<file path="config.mk">
export PLATFORM = asap7
export DESIGN_NAME = fifo_umbral
export DESIGN_NICKNAME = d
export VERILOG_FILES = /design/src/rtl/fifo_umbral.sv
export SDC_FILE = /design/constraint.sdc
export NUM_CORES = 1
export LEC_CHECK = 0
export ABC_AREA = 0
export BUFFER_PORTS_ARGS = -buffer_cell BUFx2_ASAP7_75t_R
export CORE_UTILIZATION = 54
export CORNER = TC
export DETAILED_ROUTE_END_ITERATION = 16
export PLACE_DENSITY = 0.8
export SLEW_MARGIN = 20
export SYNTH_ARGS = -nofsm -noshare
export SYNTH_HDL_FRONTEND = slang
export SYNTH_SLANG_ARGS = --single-unit
</file>
<file path="constraint.sdc">
# times in ps, capacitances in fF
create_clock -name clk -period 310 [get_ports clk]
set_input_delay 0 -clock clk [delete_from_list [all_inputs] [get_ports clk]]
set_output_delay 0 -clock clk [all_outputs]
set_load 3 [all_outputs]
</file>
<file path="src/rtl/fifo_umbral.sv">
// Transmit-path FIFO with registered read data, sticky error flag and
// programmable almost-full / almost-empty thresholds.
module fifo_umbral #(
  parameter int DATA_W = 6,
  parameter int ADDR_W = 3,
  parameter int U_W    = 4
) (
  input  logic              clk,
  input  logic              reset,
  input  logic              push,
  input  logic              pop,
  input  logic [DATA_W-1:0] data_in,
  input  logic [U_W-1:0]    umbral_alto,
  input  logic [U_W-1:0]    umbral_bajo,
  output logic [DATA_W-1:0] data_out,
  output logic              valid_out,
  output logic              fifo_empty,
  output logic              fifo_full,
  output logic              almost_full,
  output logic              almost_empty,
  output logic              fifo_error,
  output logic [ADDR_W:0]   count
);

  localparam int DEPTH = 1 << ADDR_W;
  localparam int CW    = ADDR_W + 1;
  localparam int TW    = (U_W > CW) ? U_W : CW;
  localparam logic [CW-1:0] DEPTH_C = CW'(DEPTH);

  logic [DATA_W-1:0] mem_r [DEPTH];
  logic [ADDR_W-1:0] wr_ptr_r;
  logic [ADDR_W-1:0] rd_ptr_r;
  logic [CW-1:0]     count_r;
  logic [DATA_W-1:0] data_r;
  logic              valid_r;
  logic              error_r;

  logic              push_ok_s;
  logic              pop_ok_s;
  logic              full_s;
  logic              empty_s;
  logic              error_set_s;
  logic              almost_full_s;
  logic              almost_empty_s;
  logic [TW-1:0]     count_ext_s;
  logic [TW-1:0]     alto_ext_s;
  logic [TW-1:0]     bajo_ext_s;

  // Acceptance, error detection and threshold comparison.
  always_comb begin
    empty_s        = (count_r == {CW{1'b0}});
    full_s         = (count_r == DEPTH_C);
    // A push into a full FIFO is only rescued by a pop that is itself accepted.
    pop_ok_s       = pop && !empty_s;
    push_ok_s      = push && (!full_s || pop_ok_s);
    error_set_s    = (push && !push_ok_s) || (pop && empty_s);
    count_ext_s    = TW'(count_r);
    alto_ext_s     = TW'(umbral_alto);
    bajo_ext_s     = TW'(umbral_bajo);
    almost_full_s  = (alto_ext_s != {TW{1'b0}}) && (count_ext_s >= alto_ext_s);
    almost_empty_s = (count_ext_s <= bajo_ext_s);
  end

  // Storage array; contents need no reset.
  always_ff @(posedge clk) begin
    if (push_ok_s) begin
      mem_r[wr_ptr_r] <= data_in;
    end
  end

  // Pointers, occupancy, read register and sticky error.
  always_ff @(posedge clk or negedge reset) begin
    if (!reset) begin
      wr_ptr_r <= {ADDR_W{1'b0}};
      rd_ptr_r <= {ADDR_W{1'b0}};
      count_r  <= {CW{1'b0}};
      data_r   <= {DATA_W{1'b0}};
      valid_r  <= 1'b0;
      error_r  <= 1'b0;
    end else begin
      if (push_ok_s) begin
        wr_ptr_r <= wr_ptr_r + ADDR_W'(1);
      end
      if (pop_ok_s) begin
        rd_ptr_r <= rd_ptr_r + ADDR_W'(1);
        data_r   <= mem_r[rd_ptr_r];
        valid_r  <= 1'b1;
      end else begin
        valid_r  <= 1'b0;
      end
      case ({push_ok_s, pop_ok_s})
        2'b10:   count_r <= count_r + CW'(1);
        2'b01:   count_r <= count_r - CW'(1);
        default: count_r <= count_r;
      endcase
      if (error_set_s) begin
        error_r <= 1'b1;
      end
    end
  end

  assign data_out     = data_r;
  assign valid_out    = valid_r;
  assign fifo_error   = error_r;
  assign count        = count_r;
  assign fifo_empty   = empty_s;
  assign fifo_full    = full_s;
  assign almost_full  = almost_full_s;
  assign almost_empty = almost_empty_s;

endmodule
</file>
======== Word level (Yosys, flattened, before mapping) ========
Memory sizes are Yosys's and may differ from the RTL's. A register that Yosys moved wholly into a read port is not among the register bits.
Index checks and enable logic that the tools add are counted.
word-level totals
  output and inout port bits .............. 16
  register bits after elaboration ......... 12
  memories kept ........................... 1
  bits of input ports ..................... 18
  memory bits (writable) .................. 48
  logic and storage cells ................. 33
memory list
  name   depth  width  read ports  clocked after Yosys merged registers in  wr ports  line  text
  mem_r  8      6      1           1                                        1         30    logic [DATA_W-1:0] mem_r [DEPTH];
cells by class
  add/sub/neg operators ................... 4
  reduce and logical (&&, ||, !) cells .... 14
  order comparisons ....................... 2
  mux-type cells .......................... 4
  eq/ne operators ......................... 3
operator list
  cell                                                                   count
  4-bit one-hot mux with 2 select lines                                  1
  3-bit by 1-bit adder with 3-bit output, second input constant          2
  1-bit logical AND                                                      5
  4-bit by 1-bit adder with 4-bit output, second input constant          1
  4-bit equality test, second input constant                             1
  4-bit >= comparator                                                    1
  4-bit <= comparator                                                    1
  1-bit zero test                                                        4
  4-bit zero test                                                        1
  4-bit nonzero test                                                     1
  4-bit by 1-bit subtractor with 4-bit output, second input constant     1
  1-bit 2-to-1 mux                                                       3
  2-bit by 1-bit equality test with 1-bit output, second input constant  1
  2-bit equality test, second input constant                             1
  1-bit logical OR                                                       2
  2-bit nonzero test                                                     1

======== Longest topological paths before layout ========
Gate-level depths: netlist of the first run.
  depth in word-level cells ............... 8
  mapped depth ............................ 10
  gate-level depth less buffers ........... 8

======== Worst setup path before layout of the first run ========
No wires, ideal clock.
  kind .................................... flip-flop to flip-flop
  from .................................... reg count_r[2], in the netlist count[2]
  to ...................................... reg count_r[1], in the netlist count[1]
  required time ........................... 281.4 ps
  period minus slack after synthesis ...... 321.0 ps
  buffers on the path ..................... 2
  stages on the path, launching flop included .. 9
  arrival time ............................ 292.4 ps
  setup time .............................. 28.6 ps
  setup slack ............................. -11.0 ps
  path through ............................ DFFASRHQNx1 -> BUFx6f -> AND4x1 -> BUFx6f -> OR3x1 -> INVx1 -> FAx1 -> OA211x2 -> AOI221x1
on the way
  cells in the longest elaborated chain, start to end .. 7
  elaborated cells on any way between the ends .. 11
  those cells by class .................... 3 x eq/ne; 1 x mux; 7 x reduce/logical
RTL lines
  element                                                                                line  text
  start: declaration                                                                     33    logic [CW-1:0] count_r;
  start signal: assignment                                                               76    count_r <= {CW{1'b0}};
  start signal: assignment                                                               92    2'b10: count_r <= count_r + CW'(1);
  start signal: assignment                                                               93    2'b01: count_r <= count_r - CW'(1);
  4-bit zero test *                                                                      51    empty_s = (count_r == {CW{1'b0}});
  named net fifo_empty                                                                   17    output logic fifo_empty,
  1-bit zero test *                                                                      54    pop_ok_s = pop && !empty_s;
  1-bit logical AND *                                                                    54
  1-bit logical OR                                                                       55    push_ok_s = push && (!full_s || pop_ok_s);
  1-bit logical AND                                                                      55
  2-bit by 1-bit equality test with 1-bit output or 2-bit equality test (tied branches)  91    case ({push_ok_s, pop_ok_s})
  4-bit one-hot mux with 2 select lines or 2-bit nonzero test (tied branches)            -
The timed path passes the listed nets; every way through them passes the cells marked *.
A chain may end at the register's enable or synchronous reset.

======== Final worst setup path of the first run ========
  from .................................... reg count_r[2], in the netlist count[2]
  to ...................................... reg count_r[1], in the netlist count[1]
on the way
  cells in the longest elaborated chain, start to end .. 7
  elaborated cells on any way between the ends .. 11
  those cells by class .................... 3 x eq/ne; 1 x mux; 7 x reduce/logical
RTL lines
  element                                                                                line
  4-bit zero test                                                                        51
  1-bit zero test                                                                        54
  1-bit logical AND                                                                      54
  1-bit logical OR                                                                       55
  1-bit logical AND                                                                      55
  2-bit by 1-bit equality test with 1-bit output or 2-bit equality test (tied branches)  91
  4-bit one-hot mux with 2 select lines or 2-bit nonzero test (tied branches)            -
Parallel ways exist; a longest one is shown, timed or not.

==> Implementation_results.wiki, run 1 <==
{| class="wikitable"
! Metric !! Value
|-
| Highest achievable clock rate || roughly 3400 MHz
|-
| Worst Setup End Kind || flip-flop
|-
| Weighted congestion at the end of routability-driven global placement || between 0.5 and 0.6
|-
| Clock transition at the registers of the reported paths || ~32 ps
|-
| Sequential area share after synthesis || roughly 41%
|-
| Via count of the first global-routing pass || around 3,400
|-
| Horiz. Die Dim || ~12 microns
|-
| Final global-route overflow total || 0
|-
| Outcome || complete, no violations
|-
| Postcts setup bufs || 0
|-
| Power density over the cells || between 20,000 and 25,000 nW/um^2
|-
| Vias per Instance || between 6 and 7
|-
| Effective utilization at floorplan || between 50 and 60%
|-
| Path type of the worst setup path || flip-flop to flip-flop
|-
| Critical path startpoint category || flip-flop
|-
| Worst reg2reg startpoint || count[2]$_DFFE_PN0P_
|-
| Clock buffer count from CTS || 9
|-
| Buffers & Inverters on Critical Path || 1
|-
| Mapped cell area || between 50 and 60 sq um
|-
| Inserted Diodes || 0
|-
| Max_slew headroom || about two thirds
|-
| Largest fanout on the critical path || 4
|-
| Most utilized layer in the global route result || M2
|-
| Commonest non-fill, non-tap cells in the layout || BUFx2_ASAP7_75t_R, AO21x1_ASAP7_75t_R, INVx1_ASAP7_75t_R
|-
| Power share of the combinational group || between 40% and 50%
|-
| Required time of the critical path || roughly 360 ps
|-
| First-pass iteration count of the detailed router || 3
|-
| Routing usage on M3 || 17.19%
|-
| Delay of the slowest cell on the worst path || 69 ps
|-
| Leading area contributor after synthesis || DFFHQNx1_ASAP7_75t_R
|-
| Setup clock skew after layout || ~6.3 ps
|-
| Accumulated negative setup slack || 0 ps
|-
| Count of clock tree sinks || between 60 and 70
|-
| Total wirelength of the detailed-routed design || 935 microns
|-
| Fillers || between 400 and 500
|-
| Total net switching power || roughly 0.52 mW
|-
| Leakage || ~43 nW
|-
| H-tree Lvls || 3
|-
| DRC || 0
|-
| Slowest cell on crit path || FAx1_ASAP7_75t_R
|-
| Number of warnings issued by yosys || 1
|-
| CTS-repair resized insts || 0
|-
| Arrival time at the worst endpoint || 344 ps
|-
| Hold Path Class || input port to async pin
|-
| Routed length per instance || ~1.8 microns
|-
| Number of library cell types mapped by synthesis || 34
|-
| Pin count of the biggest net entering global routing || between 50 and 60
|-
| Critical Path Sink || count[1]$_DFFE_PN0P_
|-
| Layout cell share with drive strength beyond 1 || between 30% and 40%
|-
| Start point of the critical path || count[2]$_DFFE_PN0P_
|-
| Proportion of netlist area held by the largest area contributor || ~28%
|-
| Share of power burned in the clock network || 14.6%
|-
| Setup repair after global routing missed its margin || false
|-
| Top cells by area, synth || DFFHQNx1_ASAP7_75t_R, DFFASRHQNx1_ASAP7_75t_R, AO21x1_ASAP7_75t_R
|-
| I/O pin count || 34
|-
| Max capacitance violation total || 0
|-
| Final-report max-slew violation count || 0
|-
| M2 track utilization from global routing || 19.78%
|-
| Count of non-filler cells in the finished layout || 533
|-
| Standard-cell row count || 35
|-
| Hold_ws || between 0.9 and 1 ps
|-
| Height of the die || approximately 12 microns
|-
| Post-route clock period utilization || between 90 and 100%
|-
| Synth Instances || a little under 400
|-
| Die footprint || 135.7 sq um
|-
| Residual antenna-violating net count after detailed routing || 0
|-
| Layout area overhead || 14.79%
|-
| Per-instance average area after synthesis || about 0.13 sq um
|-
| Most common cell after layout, fill and taps aside || BUFx2_ASAP7_75t_R
|-
| Clock latency on the worst-skew pair || 64 ps
|-
| Total global routing track utilization || 8.699%
|-
| Core Region || about 90 sq um
|-
| Cell depth of the worst setup path || 6
|-
| CP delay by family, top || adder cells
|-
| DRC marker count from the first detailed-route iteration || 94
|-
| Global-route wire length before repair || 1536 microns
|-
| M4 Resource Use GR || between 3 and 4%
|-
| Number of input and output port buffers inserted || 33
|-
| Actual transition at the worst max-transition pin || ~110 ps
|-
| End of the worst register-to-register path || count[1]$_DFFE_PN0P_
|-
| Sequential share of power || a little under two fifths
|-
| Final Hold Vio Count || 0
|-
| Worst-case vdd ir drop || 10.48 mV
|-
| Depth of the worst register-to-register path || 6
|-
| Cell total after placement || just under 500
|-
| Synthesized flop and latch total || 66
|-
| Worst-case register-to-register setup slack || 12 ps
|-
| Final layout net count || between 400 and 500
|-
| Total number of vias || ~3,600
|-
| Critical-path cell list || AND4x1 > OR3x1 > INVx2 > FAx1 > OA211x2 > AOI221x1
|-
| Internal power contribution || ~0.91 mW
|-
| Buffers from clock root to sink, at most || 2
|-
| CTS tree || done
|-
| HPWL reported at the end of detailed placement || ~640 microns
|-
| Final setup violation count || 0
|-
| Hold buffer count at CTS || 25
|-
| Clock tree root driver cell || BUFx2_ASAP7_75t_R
|-
| Tmin final || just under 300 ps
|-
| Net Sw Frac || between 30% and 40%
|}
final cells by class:
type                            instances  area (sq um)  area share, %
Multi-Input combinational cell        238         24.29          42.09
Tap cell                               70         2.041          3.537
Timing Repair Buffer                   67         5.059          8.767
Tie cell                               18        0.7873          1.364
Inverter                               58         2.654          4.598
Sequential cell                        66         20.82          36.08
Clock buffer                           15         1.983          3.436
Clock inverter                          1       0.07290         0.1263
synthesized netlist by cell type (all sizes together):
cell type,number
AND2,10
AND3,21
AND4,16
AO21,65
AO211,2
AO22,6
AO221,1
AOI21,2
AOI221,1
BUF,25
DFFASRHQN,18
DFFHQN,48
FA,1
INV,58
MAJ,5
NAND2,22
NAND3,1
NOR2,27
OA21,12
OA211,13
OA31,6
OAI21,2
OR2,4
OR3,4
OR4,11
OR5,1
TIEHI,1
XNOR2,4
XOR2,1
metal layers:
metal / part of all wire [%] / wire (microns) / vias to the layer above
M1: - / - / 1432
M6: 0 / 0 / 0
M3: 49 / 462 / 220
M2: 36 / 338 / 1889
M5: 2.1 / 20 / 0
M4: 12 / 114 / 27
M7: 0 / 0 / -
cells by family (layout without fill, tap and decap cells):
kind of cell	after synthesis	count (layout)	synth area share [%]
simple gates	117	117	21.52
compound gates	110	110	23.49
buf+inv	83	141	10.18
flops	66	66	41.42
fa+ha+maj	6	6	1.711
xor+xnor	5	5	1.595
other cells	1	18	0.08701
worst register-to-register path: stages (launching register included):
cell and delay, ps:
DFFASRHQNx1_ASAP7_75t_R 65, AND4x1_ASAP7_75t_R 38, OR3x1_ASAP7_75t_R 25, INVx2_ASAP7_75t_R 16, FAx1_ASAP7_75t_R 69, OA211x2_ASAP7_75t_R 53
AOI221x1_ASAP7_75t_R 16
sequential cells by signal, indices dropped and copies added (netlist names):
register    cells
fifo_error      1
rd_ptr_r        3
data_out        6
mem_r          48
wr_ptr_r        3
count           4
valid_out       1
worst min path at each step:
stage | startpoint | cells past startpoint | slack [ps] | endpoint
after floorplan | reset | 0 | -21 | count[0]$_DFFE_PN0P_
after global placement | reset | 1 | 12 | wr_ptr_r[0]$_DFFE_PN0P_
after detailed placement | reset | 1 | 13 | wr_ptr_r[0]$_DFFE_PN0P_
after CTS | reset | 5 | 0.8 | wr_ptr_r[0]$_DFFE_PN0P_
after global routing | data_in[4] | 4 | 0.5 | mem_r[0][4]$_DFFE_PP_
final | reset | 5 | 0.9 | wr_ptr_r[0]$_DFFE_PN0P_
through the flow:
stage	worst slack (ps)	instance area (sq um)	util (%)	total power [mW]
5_1_grt	2.003	57.71	63.53	1.481
3_3_place_gp	28.62	53.76	59.18	1.213
2_1_floorplan	-5.924	51.03	-	1.155
4_1_cts	13.08	57.63	63.45	1.432
3_5_place_dp	11.96	53.76	59.18	1.224
6_report	12.09	57.71	63.53	1.433
power by group through the flow:
stage / clock, mW / combinational [mW] / sequential, mW
floorplan: 0 / 0.619 / 0.537
global placement: 0 / 0.661 / 0.551
detailed placement: 0 / 0.671 / 0.553
CTS: 0.209 / 0.681 / 0.541
global route: 0.218 / 0.714 / 0.549
finish: 0.209 / 0.684 / 0.540
(Power assumes the default switching activity.)
==> run 2, diff against run 1 <==
--- a/config.mk
+++ b/config.mk
@@ -6,11 +6,14 @@
 export NUM_CORES = 1
 export LEC_CHECK = 0
 export ABC_AREA = 0
+export ABC_CLOCK_PERIOD_IN_PS = 310
 export BUFFER_PORTS_ARGS = -buffer_cell BUFx2_ASAP7_75t_R
+export CORE_ASPECT_RATIO = 1.2
 export CORE_UTILIZATION = 54
 export CORNER = TC
 export DETAILED_ROUTE_END_ITERATION = 16
 export PLACE_DENSITY = 0.8
+export SKIP_LAST_GASP = 1
 export SLEW_MARGIN = 20
 export SYNTH_ARGS = -nofsm -noshare
 export SYNTH_HDL_FRONTEND = slang
==> run 2 against run 1 <==
  * Sequential cell count stayed put
  * Largest cell class unchanged
  * Sequential share of layout area is 0.37 points lower
  * Core utilization is 1.4 points higher
  * Die area is 0.11% higher
  * Clock power is 13% higher
  * Clock-buffer cell count is 1 higher
  * Highest routed layer unchanged
  * Register-to-register slack better by 11 ps
  * Critical endpoint is now almost_empty
  * Combinational power hardly changed
==> Implementation_results.wiki, run 2 (same netlist as run 1, synthesis figures left out) <==
{| class="wikitable"
! Metric !! Value
|-
| Critical path startpoint category || flip-flop
|-
| Clock transition at the registers of the reported paths || ~32 ps
|-
| Post-route clock period utilization || between 90% and 100%
|-
| Most common cell after layout, fill and taps aside || BUFx2_ASAP7_75t_R
|-
| Weighted congestion at the end of routability-driven global placement || 0.5833
|-
| Layout area overhead || 15.98%
|-
| DRC || 0
|-
| Final WS setup || approximately 17 ps
|-
| Global-route wire length before repair || 1458 microns
|-
| Accumulated negative setup slack || 0 ps
|-
| Standard-cell row count || 38
|-
| Total global routing track utilization || roughly 8.5%
|-
| Routed length per instance || ~1.7 microns
|-
| Buffers from clock root to sink, at most || 2
|-
| First-pass iteration count of the detailed router || 4
|-
| Final global-route overflow total || 0
|-
| Count of non-filler cells in the finished layout || 540
|-
| Outcome || complete, no violations
|-
| Count of clock tree sinks || 66
|-
| Power density over the cells || 25,030 nW/um^2
|-
| Commonest non-fill, non-tap cells in the layout || BUFx2_ASAP7_75t_R, AO21x1_ASAP7_75t_R, INVx1_ASAP7_75t_R
|-
| Hold Path Class || input port to flip-flop
|-
| HPWL reported at the end of detailed placement || just over 600 microns
|-
| Layout cell share with drive strength beyond 1 || between 30% and 40%
|-
| Total wirelength of the detailed-routed design || 919 microns
|-
| Clock latency on the worst-skew pair || around 64 ps
|-
| Fin area || 58.31 sq um
|-
| Largest register by flop count || mem_r
|-
| Depth of the worst register-to-register path || 6
|-
| Vias per Instance || 6.554
|-
| I/O pin count || 34
|-
| Via count of the first global-routing pass || around 3,200
|-
| Max FFs per register || between 40 and 50
|-
| Worst Setup End Kind || output port
|-
| H-tree Lvls || 3
|-
| Die footprint || about 140 sq um
|-
| Fillers || ~470
|-
| Clock buffer count from CTS || 9
|-
| Setup repair after global routing missed its margin || false
|-
| Final layout net count || around 480
|-
| Final Hold Vio Count || 0
|-
| Number of input and output port buffers inserted || 33
|-
| Total number of vias || roughly 3,500
|-
| Residual antenna-violating net count after detailed routing || 0
|-
| Final setup violation count || 0
|-
| Max_slew headroom || between 60% and 70%
|-
| Actual transition at the worst max-transition pin || 117.0 ps
|-
| Pin count of the biggest net entering global routing || 52
|-
| Cell total after placement || about 500
|-
| Path type of the worst setup path || flip-flop to output port
|-
| Horiz. Die Dim || about 11 microns
|-
| Height of the die || around 13 microns
|-
| Worst hold path cell count || 4
|-
| Core Region || 89.75 sq um
|-
| Total power || between 1 and 1.5 mW
|-
| Worst-case vdd ir drop || 8.621 mV
|-
| Final-report max-slew violation count || 0
|-
| Leakage || approximately 44 nW
|-
| Placed instance area || 54.02 sq um
|-
| Required time of the critical path || 310 ps
|-
| Setup clock skew after layout || between 6 and 7 ps
|-
| Arrival time at the worst endpoint || 293 ps
|-
| Effective utilization at floorplan || between 50% and 60%
|-
| Largest fanout on the critical path || 8
|-
| Clock tree root driver cell || BUFx2_ASAP7_75t_R
|-
| Tmin final || around 290 ps
|-
| Hold_ws || between 1.5 and 2 ps
|-
| DRC marker count from the first detailed-route iteration || 50
|-
| CTS tree || done
|-
| Max capacitance violation total || 0
|-
| Final Util || approximately two thirds
|-
| Highest achievable clock rate || approximately 3400 MHz
|-
| Inserted Diodes || 0
|-
| Place WS || a little over 20 ps
|}
[run 2: where the power goes]
part	total [mW]	internal, mW	switching (mW)
Combinational	0.682	0.330	0.352
Sequential	0.541	0.463	0.0775
Clock	0.236	0.147	0.0894
Total	1.46	0.940	0.519
[run 2: path summary, 6_finish.rpt]
| check | endpoint | start | slack (ps) |
|---|---|---|---|
| max | almost_empty | count[0]$_DFFE_PN0P_ | 17 |
| min | mem_r[6][1]$_DFFE_PP_ | data_in[1] | 2 |
| max reg2reg | count[1]$_DFFE_PN0P_ | count[0]$_DFFE_PN0P_ | 23 |
| min reg2reg | mem_r[4][2]$_DFFE_PP_ | mem_r[4][2]$_DFFE_PP_ | 64 |
| max in group asynchronous | data_out[5]$_DFFE_PN0P_ | reset | 264 |
| min in group asynchronous | wr_ptr_r[0]$_DFFE_PN0P_ | reset | 16 |
[run 2: timing repair]
item                       in CTS  in global routing
resized for setup               0                  0
hold buffers                   24                  2
hold endpoints to repair       71                  2
setup endpoints to repair       0                  0
setup buffers                   0                  0
[run 2: critical path, stage by stage, from the launching register on]
cell and delay (ps):
DFFASRHQNx1_ASAP7_75t_R 66, BUFx3_ASAP7_75t_R 31, OR2x2_ASAP7_75t_R 26, MAJx2_ASAP7_75t_R 28, MAJx2_ASAP7_75t_R 28, MAJx2_ASAP7_75t_R 27, BUFx2_ASAP7_75t_R 23
[run 2: area by class of cell]
cell class              count  area, sq um  share of cell area (%)
tie cells                  18       0.7873                   1.350
flip-flops and latches     66        20.82                   35.71
well taps                  76        2.216                   3.801
clock buffers              16        2.391                   4.101
multi-input cells         238        24.29                   41.66
repair buffers             68        5.147                   8.827
inverters                  58        2.654                   4.551
[run 2: per-layer routing]
| metal | wire length, microns | share of wire [%] | vias to the layer above | track usage [%] |
|---|---|---|---|---|
| M2 | 313 | 34 | 1856 | 18.13 |
| M3 | 467 | 51 | 204 | 17.26 |
| M5 | 44 | 4.8 | 0 | 3.561 |
| M4 | 94 | 10 | 45 | 2.353 |
| M1 | - | - | 1434 | - |
| M7 | 0 | 0 | - | 0 |
| M6 | 0 | 0 | 0 | 0 |
==> run 3, diff against run 2 <==
--- a/config.mk
+++ b/config.mk
@@ -6,13 +6,13 @@
 export NUM_CORES = 1
 export LEC_CHECK = 0
 export ABC_AREA = 0
-export ABC_CLOCK_PERIOD_IN_PS = 310
+export ABC_CLOCK_PERIOD_IN_PS = 285
 export BUFFER_PORTS_ARGS = -buffer_cell BUFx2_ASAP7_75t_R
 export CORE_ASPECT_RATIO = 1.2
-export CORE_UTILIZATION = 54
+export CORE_UTILIZATION = 50
 export CORNER = TC
 export DETAILED_ROUTE_END_ITERATION = 16
-export PLACE_DENSITY = 0.8
+export PLACE_DENSITY = 0.81
 export SKIP_LAST_GASP = 1
 export SLEW_MARGIN = 20
 export SYNTH_ARGS = -nofsm -noshare
==> constraint.sdc (replaced) <==
# times in ps, capacitances in fF
create_clock -name clk -period 285 [get_ports clk]
set_input_delay 0 -clock clk [delete_from_list [all_inputs] [get_ports clk]]
set_output_delay 0 -clock clk [all_outputs]
set_load 3 [all_outputs]
==> run 3 against run 2 <==
  * Critical path depth grew 2
  * Combinational power rose by 12%
  * Non-clock buffer count up 5
  * Hold slack better by 1.9 ps
  * Core utilization is 4.9 points lower
  * Worst setup slack worse by 16 ps
  * Clock skew decreased by 2.2 ps
  * Power increased by 11%
  * Clock-buffer cell count fell by 1
  * Highest routed layer unchanged
==> Implementation_results.wiki, run 3 (same netlist as run 1, synthesis figures left out) <==
{| class="wikitable"
! Metric !! Value
|-
| Horiz. Die Dim || roughly 11 microns
|-
| Final Util || between 60 and 70%
|-
| First-pass iteration count of the detailed router || 4
|-
| Weighted congestion at the end of routability-driven global placement || between 0.5 and 0.6
|-
| Placed instance area || between 50 and 60 sq um
|-
| Routed length per instance || approximately 1.7 microns
|-
| Max capacitance violation total || 0
|-
| Required time of the critical path || 344 ps
|-
| HPWL reported at the end of detailed placement || 635.7 microns
|-
| DRC || 0
|-
| Layout cell share with drive strength beyond 1 || approximately a third
|-
| Die footprint || roughly 140 sq um
|-
| Total wirelength of the detailed-routed design || about 930 microns
|-
| I/O pin count || 34
|-
| Power density over the cells || ~27,000 nW/um^2
|-
| Total power || 1.625 mW
|-
| Via count of the first global-routing pass || roughly 3,300
|-
| Clock buffer count from CTS || 9
|-
| Clock transition at the registers of the reported paths || around 21 ps
|-
| Largest register by flop count || mem_r
|-
| Final Hold Vio Count || 0
|-
| Effective utilization at floorplan || 51.01%
|-
| Net Sw Frac || 35.44%
|-
| Critical-path cell list || AND4x1 > OR3x1 > INVx2 > FAx1 > INVx1 > OR4x1 > AND4x1 > AO221x1
|-
| Standard-cell row count || 40
|-
| Fin area || ~59 sq um
|-
| Share of power burned in the clock network || about 17%
|-
| Commonest non-fill, non-tap cells in the layout || AO21x1_ASAP7_75t_R, BUFx2_ASAP7_75t_R, INVx1_ASAP7_75t_R
|-
| Setup clock skew after layout || 4.241 ps
|-
| Highest achievable clock rate || approximately 3500 MHz
|-
| Worst Setup End Kind || flip-flop
|-
| Global-route wire length before repair || 1486 microns
|-
| Height of the die || about 13 microns
|-
| M3 WL post-DR || between 400 and 500 microns
|-
| Leakage || 45.04 nW
|-
| Setup repair after global routing missed its margin || true
|-
| Internal power contribution || 1.049 mW
|-
| Buffers from clock root to sink, at most || 2
|-
| Count of non-filler cells in the finished layout || 549
|-
| Clock latency on the worst-skew pair || approximately 63 ps
|-
| Arrival time at the worst endpoint || 343 ps
|-
| Layout area overhead || 17.72%
|-
| Most common cell after layout, fill and taps aside || AO21x1_ASAP7_75t_R
|-
| DRC marker count from the first detailed-route iteration || a little under 80
|-
| H-tree Lvls || 3
|-
| Sequential share of power || a little over a third
|-
| Core Region || 98.56 sq um
|-
| Outcome || complete, no violations
|-
| Inserted Diodes || 0
|-
| Slowest cell on crit path || DFFASRHQNx1_ASAP7_75t_R
|-
| Power share of the combinational group || between 40% and 50%
|-
| Hold_ws || between 3 and 4 ps
|-
| Vias per Instance || approximately 6.5
|-
| Critical path startpoint category || flip-flop
|-
| Final-report max-slew violation count || 0
|-
| Residual antenna-violating net count after detailed routing || 0
|-
| Accumulated negative setup slack || 0 ps
|-
| Tmin final || between 200 and 300 ps
|-
| Actual transition at the worst max-transition pin || around 100 ps
|-
| Place WS || 3.939 ps
|-
| Path type of the worst setup path || flip-flop to flip-flop
|-
| Count of clock tree sinks || 66
|-
| Pin count of the biggest net entering global routing || 52
|-
| Number of input and output port buffers inserted || 33
|-
| Post-route clock period utilization || between 90 and 100%
|-
| Total global routing track utilization || ~8%
|-
| Hold Path Class || input port to async pin
|-
| Total number of vias || between 3,000 and 4,000
|-
| Library cell appearing most often on the critical path || AND4x1_ASAP7_75t_R
|-
| Delay of the slowest cell on the worst path || between 60 and 70 ps
|-
| Max FFs per register || 48
|-
| Final global-route overflow total || 0
|-
| Final WS setup || around 1.1 ps
|-
| Final setup violation count || 0
|-
| CTS tree || done
|-
| Cell total after placement || 505
|-
| M4 wirelength from detailed routing || between 80 and 90 microns
|-
| Total net switching power || ~0.58 mW
|-
| Wire length on M2 || 332 microns
|-
| Max_slew headroom || just under 70%
|-
| Worst-case vdd ir drop || about 11 mV
|-
| Clock tree root driver cell || BUFx4_ASAP7_75t_R
|-
| Final layout net count || slightly below 500
|-
| Fillers || 533
|-
| Largest fanout on the critical path || 4
|}
==> run 3: path summary, 6_finish.rpt <==
check | start | to | slack, ps | depth (start not counted)
max reg2reg | count[0]$_DFFE_PN0P_ | count[2]$_DFFE_PN0P_ | 1 | 8
max | count[0]$_DFFE_PN0P_ | count[2]$_DFFE_PN0P_ | 1 | 8
min reg2reg | mem_r[4][5]$_DFFE_PP_ | mem_r[4][5]$_DFFE_PP_ | 65 | 2
min in group clk | data_in[4] | mem_r[6][4]$_DFFE_PP_ | 4 | 4
min | reset | wr_ptr_r[0]$_DFFE_PN0P_ | 3 | 5
max in group asynchronous | reset | data_out[3]$_DFFE_PN0P_ | 255 | 5
==> run 3: worst max-delay path: cells and delay by family (launching register included) <==
family / cells / cell delay [ps]
simple gates: 4 / 120
flops: 1 / 62
fa+ha+maj: 1 / 38
buf+inv: 2 / 30
compound gates: 1 / 30
==> run 3: final cells by class <==
class / count / area (sq um) / share of cell area [%]
tap: 80 / 2.333 / 3.942
clock buffer: 15 / 2.449 / 4.139
clock inverter: 1 / 0.07290 / 0.1232
sequential: 66 / 20.82 / 35.18
tie: 18 / 0.7873 / 1.330
timing repair buffer: 73 / 5.657 / 9.559
inverter: 58 / 2.654 / 4.484
multi-input combinational: 238 / 24.41 / 41.24
==> run 3: power groups by stage <==
stage | sequential [mW] | clock, mW | combinational (mW)
CTS | 0.590 | 0.273 | 0.757
finish | 0.589 | 0.271 | 0.765
global route | 0.597 | 0.283 | 0.798
detailed placement | 0.602 | 0 | 0.739
global placement | 0.599 | 0 | 0.730
floorplan | 0.584 | 0 | 0.673
==> run 3: layer usage <==
metal  vias to the layer above  part of all wire (%)  global-route usage, %
M7                           -                     0                      0
M6                           0                     0                      0
M5                           0                   3.4                  3.724
M4                          33                   9.2                  1.735
M3                         214                    51                  16.91
M2                        1888                    36                  17.64
M1                        1444                     -                      -
==> run 3: what timing repair did <==
item / CTS / global route
hold endpoints to repair: 69 / 0
hold buffers: 26 / 0
endpoints found under the setup margin: 1 / 9
resized for setup: 0 / 3
setup buffers: 1 / 1
